## config.mk

```make
export PLATFORM = asap7
export DESIGN_NAME = ifetch
export DESIGN_NICKNAME = d
export VERILOG_FILES = /design/src/rtl/ifetch_pkg.sv /design/src/rtl/ifetch_queue.sv /design/src/rtl/ifetch.sv
export SDC_FILE = /design/constraint.sdc
export NUM_CORES = 1
export LEC_CHECK = 0
export BUFFER_PORTS_ARGS = -buffer_cell BUFx2_ASAP7_75t_R
export CAP_MARGIN = 20
export CELL_PAD_IN_SITES_DETAIL_PLACEMENT = 0
export CELL_PAD_IN_SITES_GLOBAL_PLACEMENT = 1
export CORE_MARGIN = 1.5
export CORE_UTILIZATION = 51
export CORNER = BC
export DETAILED_ROUTE_END_ITERATION = 8
export PLACE_DENSITY_LB_ADDON = 0.1
export SLEW_MARGIN = 0
export SYNTH_ARGS = -nofsm -noshare
export SYNTH_HDL_FRONTEND = slang
export SYNTH_SLANG_ARGS = --single-unit
```

## constraint.sdc

```tcl
# times in ps, capacitances in fF
create_clock -name clk -period 650 [get_ports clk]
set_clock_uncertainty 10 [all_clocks]
set_input_delay 130 -clock clk [delete_from_list [all_inputs] [get_ports clk]]
set_output_delay 130 -clock clk [all_outputs]
set_load 3 [all_outputs]
```

## src/rtl/ifetch_pkg.sv

```systemverilog
// rtl/ifetch_pkg.sv - shared types and constants for the instruction fetch stage
package ifetch_pkg;

  localparam int MAX_RV = 32;
  localparam logic [15:0] INS_FAULT_FILL = 16'h0000;
  localparam logic [31:0] DEF_RESET_VEC = 32'h0000_0000;

  // pc is sized for the widest RV; narrower builds zero-extend into it
  typedef struct packed {
    logic [15:0]       parcel;
    logic              fault;
    logic [MAX_RV-1:0] pc;
  } fetch_entry_t;

  function automatic fetch_entry_t make_entry(input logic [15:0] rdata,
                                              input logic fault,
                                              input logic [MAX_RV-1:0] pc);
    fetch_entry_t e;
    e.parcel = fault ? INS_FAULT_FILL : rdata;
    e.fault  = fault;
    e.pc     = pc;
    return e;
  endfunction

endpackage

```

## src/rtl/ifetch_queue.sv

```systemverilog
// rtl/ifetch_queue.sv - small power-of-two FIFO of fetched parcels with flush
module ifetch_queue
  import ifetch_pkg::*;
#(
  parameter int DEPTH = 2
) (
  input  logic                         clk,
  input  logic                         reset_n,
  input  logic                         push,
  input  fetch_entry_t                 push_data,
  input  logic                         pop,
  input  logic                         flush,
  output fetch_entry_t                 head,
  output logic [$clog2(DEPTH+1)-1:0]   count,
  output logic                         full,
  output logic                         empty
);

  localparam int AW = (DEPTH > 1) ? $clog2(DEPTH) : 1;
  localparam int CW = $clog2(DEPTH+1);

  fetch_entry_t    slots [DEPTH];
  logic [AW-1:0]   rd_ptr;
  logic [AW-1:0]   wr_ptr;
  logic            do_push;
  logic            do_pop;

  always_comb begin
    full    = (count == CW'(DEPTH));
    empty   = (count == '0);
    do_push = push && !full;
    do_pop  = pop && !empty;
    head    = slots[rd_ptr];
  end

  // Storage needs no reset: count gates every read of it.
  always_ff @(posedge clk) begin
    if (do_push) begin
      slots[wr_ptr] <= push_data;
    end
  end

  always_ff @(posedge clk or negedge reset_n) begin
    if (!reset_n) begin
      rd_ptr <= '0;
      wr_ptr <= '0;
      count  <= '0;
    end else if (flush) begin
      rd_ptr <= '0;
      wr_ptr <= '0;
      count  <= '0;
    end else begin
      if (do_push) wr_ptr <= wr_ptr + AW'(1);
      if (do_pop)  rd_ptr <= rd_ptr + AW'(1);
      case ({do_push, do_pop})
        2'b10:   count <= count + CW'(1);
        2'b01:   count <= count - CW'(1);
        default: count <= count;
      endcase
    end
  end

endmodule

```

## src/rtl/ifetch.sv

```systemverilog
// rtl/ifetch.sv - instruction fetch stage: single-outstanding 16-bit reads,
// parcel queue toward the decoder, flush and restart on redirect
module ifetch
  import ifetch_pkg::*;
#(
  parameter int          RV        = 32,
  parameter int          QDEPTH    = 2,
  parameter logic [31:0] RESET_VEC = DEF_RESET_VEC
) (
  input  logic          clk,
  input  logic          reset_n,
  output logic          mem_req,
  output logic [RV-1:0] mem_addr,
  input  logic          mem_gnt,
  input  logic          mem_ack,
  input  logic [15:0]   mem_rdata,
  input  logic          mem_fault,
  input  logic          redirect,
  input  logic [RV-1:0] redirect_pc,
  input  logic          stall,
  output logic [15:0]   ins,
  output logic          idone,
  output logic [RV-1:0] ins_pc,
  output logic          ins_fault
);

  localparam int            CW     = $clog2(QDEPTH+1);
  localparam logic [RV-1:0] PC_RST = RESET_VEC[RV-1:0] & ~RV'(1);

  logic          live;
  logic [RV-1:0] pc;
  logic [RV-1:0] req_pc;
  logic          outstanding;
  logic          discard;
  logic          halted;
  logic          busy;
  logic [15:0]   last_ins;
  logic [RV-1:0] last_pc;
  logic          last_fault;

  logic          grant;
  logic          ack_live;
  logic          push;
  logic          pop;
  fetch_entry_t  push_data;
  fetch_entry_t  q_head;
  logic [CW-1:0] q_count;
  logic          q_full;
  logic          q_empty;
  logic [CW:0]   budget;

  ifetch_queue #(.DEPTH(QDEPTH)) u_queue (
    .clk       (clk),
    .reset_n   (reset_n),
    .push      (push),
    .push_data (push_data),
    .pop       (pop),
    .flush     (redirect),
    .head      (q_head),
    .count     (q_count),
    .full      (q_full),
    .empty     (q_empty)
  );

  assign budget = {1'b0, q_count} + {{CW{1'b0}}, outstanding};

  always_comb begin
    mem_req   = live && !halted && !outstanding && !busy && !q_full &&
                (budget < (CW+1)'(QDEPTH)) && !redirect;
    mem_addr  = pc;
    grant     = mem_req && mem_gnt;
    ack_live  = mem_ack && outstanding && !discard;
    push      = ack_live && !redirect;
    push_data = make_entry(mem_rdata, mem_fault, MAX_RV'(req_pc));
    pop       = !q_empty && !stall && !redirect;
    idone     = pop;
    ins       = pop ? q_head.parcel      : last_ins;
    ins_pc    = pop ? q_head.pc[RV-1:0]  : last_pc;
    ins_fault = pop ? q_head.fault       : last_fault;
  end

  always_ff @(posedge clk or negedge reset_n) begin
    if (!reset_n) begin
      live        <= 1'b0;
      pc          <= PC_RST;
      req_pc      <= PC_RST;
      outstanding <= 1'b0;
      discard     <= 1'b0;
      halted      <= 1'b0;
      last_ins    <= 16'h0000;
      last_pc     <= '0;
      last_fault  <= 1'b0;
    end else begin
      live <= 1'b1;
      if (pop) begin
        last_ins   <= q_head.parcel;
        last_pc    <= q_head.pc[RV-1:0];
        last_fault <= q_head.fault;
      end
      if (redirect) begin
        pc      <= redirect_pc & ~RV'(1);
        halted  <= 1'b0;
        discard <= outstanding && !mem_ack;
        if (mem_ack) outstanding <= 1'b0;
      end else if (grant) begin
        outstanding <= 1'b1;
        req_pc      <= pc;
        pc          <= pc + RV'(2);
      end else if (mem_ack) begin
        outstanding <= 1'b0;
        discard     <= 1'b0;
        if (ack_live && mem_fault) halted <= 1'b1;
      end
    end
  end

  // Survives reset on purpose: a grant taken before reset still owes an ack,
  // and that ack must not be mistaken for the first post-reset fetch.
  always_ff @(posedge clk) begin
    if (grant) begin
      busy <= 1'b1;
    end else if (mem_ack) begin
      busy <= 1'b0;
    end
  end

endmodule
```

==> results of run 1 <==
-- through the flow --
stage                     instance area [sq um]  worst slack (ps)  power [mW]  hold WS (ps)
after floorplan                           148.0             253.4       1.184         24.01
after global placement                    157.6             159.9       1.309         24.65
after detailed placement                  158.4             158.3       1.315         24.97
after CTS                                 165.4             158.6       1.743         25.28
after global routing                      165.4             147.1       1.792         25.98
final                                     165.4             152.8       1.734         24.96
-- path summary, 6_finish.rpt --
check                                                       to  slack (ps)  cells after the start
worst max-delay path                                ins_pc[10]         153                      8
worst min-delay path            u_queue.slots[1][43]$_DFFE_PP_          25                      1
worst max register to register  u_queue.slots[1][48]$_DFFE_PP_         365                      5
worst min register to register  u_queue.slots[1][43]$_DFFE_PP_          25                      1
max in group asynchronous           u_queue.wr_ptr$_DFFE_PN0P_         494                      2
min in group asynchronous                last_ins[8]$_DFF_PN0_          53                      1
-- worst reg2reg max path, stage delays in order, from the launching register on --
cell         delay [ps]
DFFASRHQNx1          53
INVx1                22
OA211x2              28
AND3x2              103
BUFx3                49
OAI21x1              15
-- registers in the layout, summed over array words and instances, names as in the netlist, 2 cells and up --
| signal | cells |
|---|---|
| last_ins | 16 |
| u_queue.slots | 96 |
| mem_addr | 31 |
| last_pc | 32 |
| req_pc | 31 |
| u_queue.count | 2 |
-- kinds of logic after synthesis --
family / after synthesis
AND/OR/NAND/NOR: 262
buffers and inverters: 228
XOR/XNOR: 4
other: 2
flip-flops: 216
AO/OA/AOI/OAI: 304
-- layer usage --
metal / vias to the layer above / global-route usage (%)
M1: 3713 / -
M2: 5382 / 22.55
M3: 509 / 17.18
M4: 100 / 3.002
M5: 0 / 1.875
M6: 0 / 0
M7: - / 0
-- report_power, final --
group	leakage (nW)	internal [mW]	switching (mW)
clock	5.69	0.255	0.181
combinational	52.7	0.215	0.237
sequential	28.3	0.735	0.111
-- synthesized netlist by cell type, types with 6 or more instances --
library cell  number
AO32x1            11
OR3x1             51
OAI21x1           35
AND4x1             6
OR4x1             14
BUFx2             63
AO21x1            81
OA21x2            61
AND3x1             7
OA211x2           52
AOI21x1           40
NAND2x1          104
AND2x2            48
INVx1            163
DFFASRHQNx1      119
AO221x1           11
DFFHQNx1          97
NOR2x1            17
-- cell usage in the layout, fill, tap and decap left out, drive strengths merged, types with 2 or more instances in the layout --
cell         n
BUF        193
INV        164
TIEHI      120
DFFASRHQN  119
NAND2      104
DFFHQN      97
AO21        81
OA21        61
OA211       52
OR3         51
AND2        48
AOI21       40
OAI21       35
NOR2        17
OR4         15
AO32        11
AO221       11
AND3         7
AND4         6
OR5          5
OR2          4
AO22         4
XNOR2        4
AOI211       3
AO222        3
NOR3         2
OAI22        2
NAND3        2
-- cell type report --
cell class	count	area (sq um)	area share, %
Timing Repair Buffer	147	11.37	6.875
Inverter	163	7.130	4.310
Tie cell	121	5.293	3.199
Sequential cell	216	73.40	44.37
Clock buffer	46	6.692	4.045
Tap cell	122	3.558	2.151
Clock inverter	2	0.3645	0.2203
Multi-Input combinational cell	570	57.62	34.83
==> reports/metrics.cfg, run 1 <==
[outcome]
status=finished, final reports clean

[clock_tree]
htree_levels=1
numClockSinks=216
cts_buffers=26
clockBufferDepth=3
clk_pin_slew_ps=12
hold_buffers=0
cts_tree=done
root_buffer=BUFx4
ctsResizeCount=0
insertion_delay_ps=72
cts_setup_buffers=0

[routing]
wl_per_cell_um=2.114
route.antenna.remaining_nets=0
top_layer=M5
vias=9704
m3WireLength_um=1326
wl_m2_um=1195
wirelength_um=2932
drc_errors=0
drt_iter0_markers=318
dr.pass1.iters=4
wl_m4_um=318
vias_per_cell=6.996

[yosys]
syn_avg_cell_area_sq_um=0.1406
netlist_top_cells_area=DFFASRHQNx1, DFFHQNx1, NAND2x1
synth_top_area_share_pct=31.58
synthSimpleGateAreaFrac_pct=16.60
synth_xor_area_share_pct=0.4491
syn-cell-area_sq_um=142.8
synth_compound_area_share_pct=23.18
yosys.area.top_type=DFFASRHQNx1
synthAdderAreaFrac_pct=0
yosysWarnings=1
synth_comb_area_leader=compound AO/OA/AOI/OAI gates
async_flop_share_pct=55.09
ys.flop_type=DFFASRHQNx1
syn-instance-count=1016
yosys.cell_types.count=33
synth_seq_cells=216
seq_area_frac_synth_pct=51.38

[floorplanning]
fp.dieW_um=19.74
std_cell_rows=61
dieArea_sq_um=389.5
fp.dieH_um=19.74
ios=138
initial_core_util_pct=51.98
coreArea_sq_um=274.8

[worst_setup_path]
path_class=input port to output pin
worstPathArrival_ps=357
worstPathCellList=BUFx2 > OR2x2 > AO21x1 > INVx1 > BUFx3 > OA211x2 > AO21x1 > BUFx2
critical_path.slowest_cell=INVx1
crit_family=buffers and inverters
path_buf_inv=4
crit_required_ps=510
critPathLaunch=stall
path_max_fanout=27
worst_path_largest_cell_delay_ps=47
regToRegStartpoint=u_queue.count[0]$_DFFE_PN0P_
critPathCaptureType=output pin
startpoint_type=input port

[grt]
first_global_vias=8968
grt_usage_pct=9.061
grt_pass1_wl_um=4685
overflow=0
grt_max_degree=67

[sta]
tightestPinTransition_ps=233.6
relSlewSlack_pct=26.99
setup_viol=0
clock.fmax_mhz=2011
finalHoldViolCount=0
period_needed_ps=497.2
fin_tns_setup_ps=0
drv_slew=0
rsz0062_at_grt=no
fin_crit_sh_pct=76.49

[cells_and_area]
fillCellCount=1552
drive_above_1_share_pct=29.33
fin_cells=1387
antennaDiodeCount=0
final_util_pct=60.19
fin_nets=1300
area_growth_pct=15.81

[power]
ir_worst_vdd_mv=5.693
leakagePower_nw=86.66
power_density_nw_per_um2=10480

[hold_path]
hp-class=flop to flop
min-delay-start=u_queue.slots[1][43]$_DFFE_PP_

[placement]
gp_congestion=0.5309
dp.cells=1339
port_buffers=135
dp_hpwl_um=1984

[job]
drv_cap=0

No activity file was read; power rests on OpenSTA's default activity.
==> run 2: changes to the inputs <==
ABC_AREA = 1   (was not set)
CORE_UTILIZATION = 47   (was 51)
clock period = 510 ps   (was 650 ps; I/O delays follow)
==> run 2 against run 1 <==
Final cell count up 9.8%. Sequential power increased by 35%. Sequential share of layout area is 3.1 points lower. Largest cell class unchanged. Clock power is 18% higher. Highest routed layer unchanged. Global-route usage decreased by 0.87 points. Area after synthesis increased by 9.8%. Via count increased by 1.8%. Setup slack got worse by 75 ps. Flip-flop and latch count stayed put. Synthesized cell count is 13% higher. Register-to-register slack got worse by 130 ps. Routed wire length rose by 4.3%.
==> reports/metrics.cfg, run 2 <==
[grt]
grt_usage_pct=8.189
overflow=0
grt_pass1_wl_um=4930
grt_max_degree=65
first_global_vias=9268

[routing]
wl_m2_um=1387
route.antenna.remaining_nets=0
dr.pass1.iters=4
wirelength_um=3058
drt_iter0_markers=187
wl_per_cell_um=2.008
vias=9881
m3WireLength_um=1372
drc_errors=0
wl_m4_um=220
top_layer=M5
vias_per_cell=6.488

[floorplanning]
dieArea_sq_um=452.2
fp.dieW_um=21.27
fp.dieH_um=21.27
ios=138
initial_core_util_pct=47.50
coreArea_sq_um=330.2
std_cell_rows=67

[power]
leakagePower_nw=91.32
power_density_nw_per_um2=15560
ir_worst_vdd_mv=3.213

[worst_setup_path]
path_buf_inv=3
startpoint_type=flop
path_class=flop to output pin
worstPathCellList=NAND2x1 > BUFx3 > NAND2x2 > BUFx3 > OAI21x1 > BUFx2
regToRegStartpoint=u_queue.count[1]$_DFFE_PN0P_
crit_family=buffers and inverters
crit_top_cell=BUFx3
worstPathArrival_ps=320
critical_path.slowest_cell=DFFASRHQNx1
critPathCaptureType=output pin
worst_path_largest_cell_delay_ps=56
path_max_fanout=49
critPathLaunch=u_queue.count[1]$_DFFE_PN0P_
crit_required_ps=398

[cells_and_area]
drive_above_1_share_pct=28.87
top_regs=u_queue.slots (96), last_pc (32)
antennaDiodeCount=0
area_growth_pct=13.41
final_util_pct=53.86
layout_common_cells=NAND2x1, BUFx2, AO21x1
fin_nets=1424
regMostFlops=u_queue.slots
largest_reg_flops=96
layout_commonest_cell=NAND2x1

[clock_tree]
cts_tree=done
htree_levels=1
clockBufferDepth=3
cts_buffers=26
ctsResizeCount=0
insertion_delay_ps=72
root_buffer=BUFx4
clk_pin_slew_ps=13
hold_buffers=0
numClockSinks=216
cts_setup_buffers=0

[job]
drv_cap=0

[placement]
dp_slack_ps=143.2
dp_hpwl_um=2129
gp_congestion=0.5478
port_buffers=135

[sta]
rsz0062_at_grt=no
hold_slack_ps=25.46
fin_crit_sh_pct=84.74
fin_tns_setup_ps=0
clock.fmax_mhz=2314
period_needed_ps=432.2
relSlewSlack_pct=50.55
tightestPinTransition_ps=158.3
drv_slew=0
finalHoldViolCount=0
setup_slack_ps=77.80
setup_viol=0

[yosys]
synth_seq_cells=216
syn_avg_cell_area_sq_um=0.1367
syn-cell-area_sq_um=156.8
yosys.area.top_type=DFFASRHQNx1
yosys.cell_types.count=28
ys.flop_type=DFFASRHQNx1
async_flop_share_pct=55.09
synthTopCellsByCount=NAND2x1, AO21x1, DFFASRHQNx1
synth_top_area_share_pct=28.77
seq_area_frac_synth_pct=46.80
netlist_top_cells_area=DFFASRHQNx1, DFFHQNx1, NAND2x1
yosysWarnings=1
syn-instance-count=1147
synth_most_common_cell=NAND2x1

[hold_path]
hp-class=flop to flop
min-delay-start=busy$_SDFFE_PP1P_

[outcome]
status=finished, final reports clean

run 2: cell count changes after synthesis, sizes merged, moves of 37 or more:
cell | previous run | this run
OA211 | 52 | 0
NAND2 | 104 | 179
AO21 | 81 | 136
OAI21 | 35 | 96
OR3 | 51 | 1
OA21 | 61 | 98
INV | 163 | 107
NOR2 | 17 | 103
run 2: kinds of logic after synthesis:
logic type	synth area share, %
buffers and inverters	7.001
DFF	46.80
other	0.05578
xor gates and xnor gates	1.339
AOI/OAI and AO/OA	23.41
and+or+nand+nor	21.39
run 2: final cells by class:
cell class                      instances  area [sq um]
Multi-Input combinational cell        744         72.42
Fill cell                            1856         152.3
Sequential cell                       216         73.40
Tap cell                              134         3.907
Clock buffer                           45         6.124
Tie cell                              121         5.293
Timing Repair Buffer                  153         11.78
Inverter                              107         4.768
Clock inverter                          3        0.1604
run 2: path summary, 6_finish.rpt:
check	to	slack, ps	depth (start not counted)
worst max-delay path	ins_pc[27]	78	6
worst min-delay path	busy$_SDFFE_PP1P_	25	1
worst max register to register	req_pc[21]$_DFFE_PN0P_	236	6
worst min register to register	busy$_SDFFE_PP1P_	25	1
max in group asynchronous	mem_addr[27]$_DFFE_PN0P_	354	2
min in group asynchronous	last_ins[9]$_DFF_PN0_	43	1
run 2: per-layer routing:
layer  up-vias  GRT usage (%)
M4          90          2.398
M2        5457          20.93
M1        3965              -
M3         369          15.33
M6           0              0
M5           0          1.492
M7           -              0
run 2: power breakdown:
part,internal (mW),leakage (nW),switching [mW]
clock network,0.289,5.06,0.226
logic,0.538,59.3,0.571
registers,1.01,27.0,0.136
run 2: stage by stage:
step | area, sq um | power (mW) | std cells
after CTS | 177.8 | 2.791 | 1523
after global routing | 177.8 | 2.873 | 1523
final | 177.8 | 2.767 | 1523
after global placement | 171.4 | 2.272 | 1474
after floorplan | 162.0 | 2.069 | 1266
after detailed placement | 171.6 | 2.279 | 1475
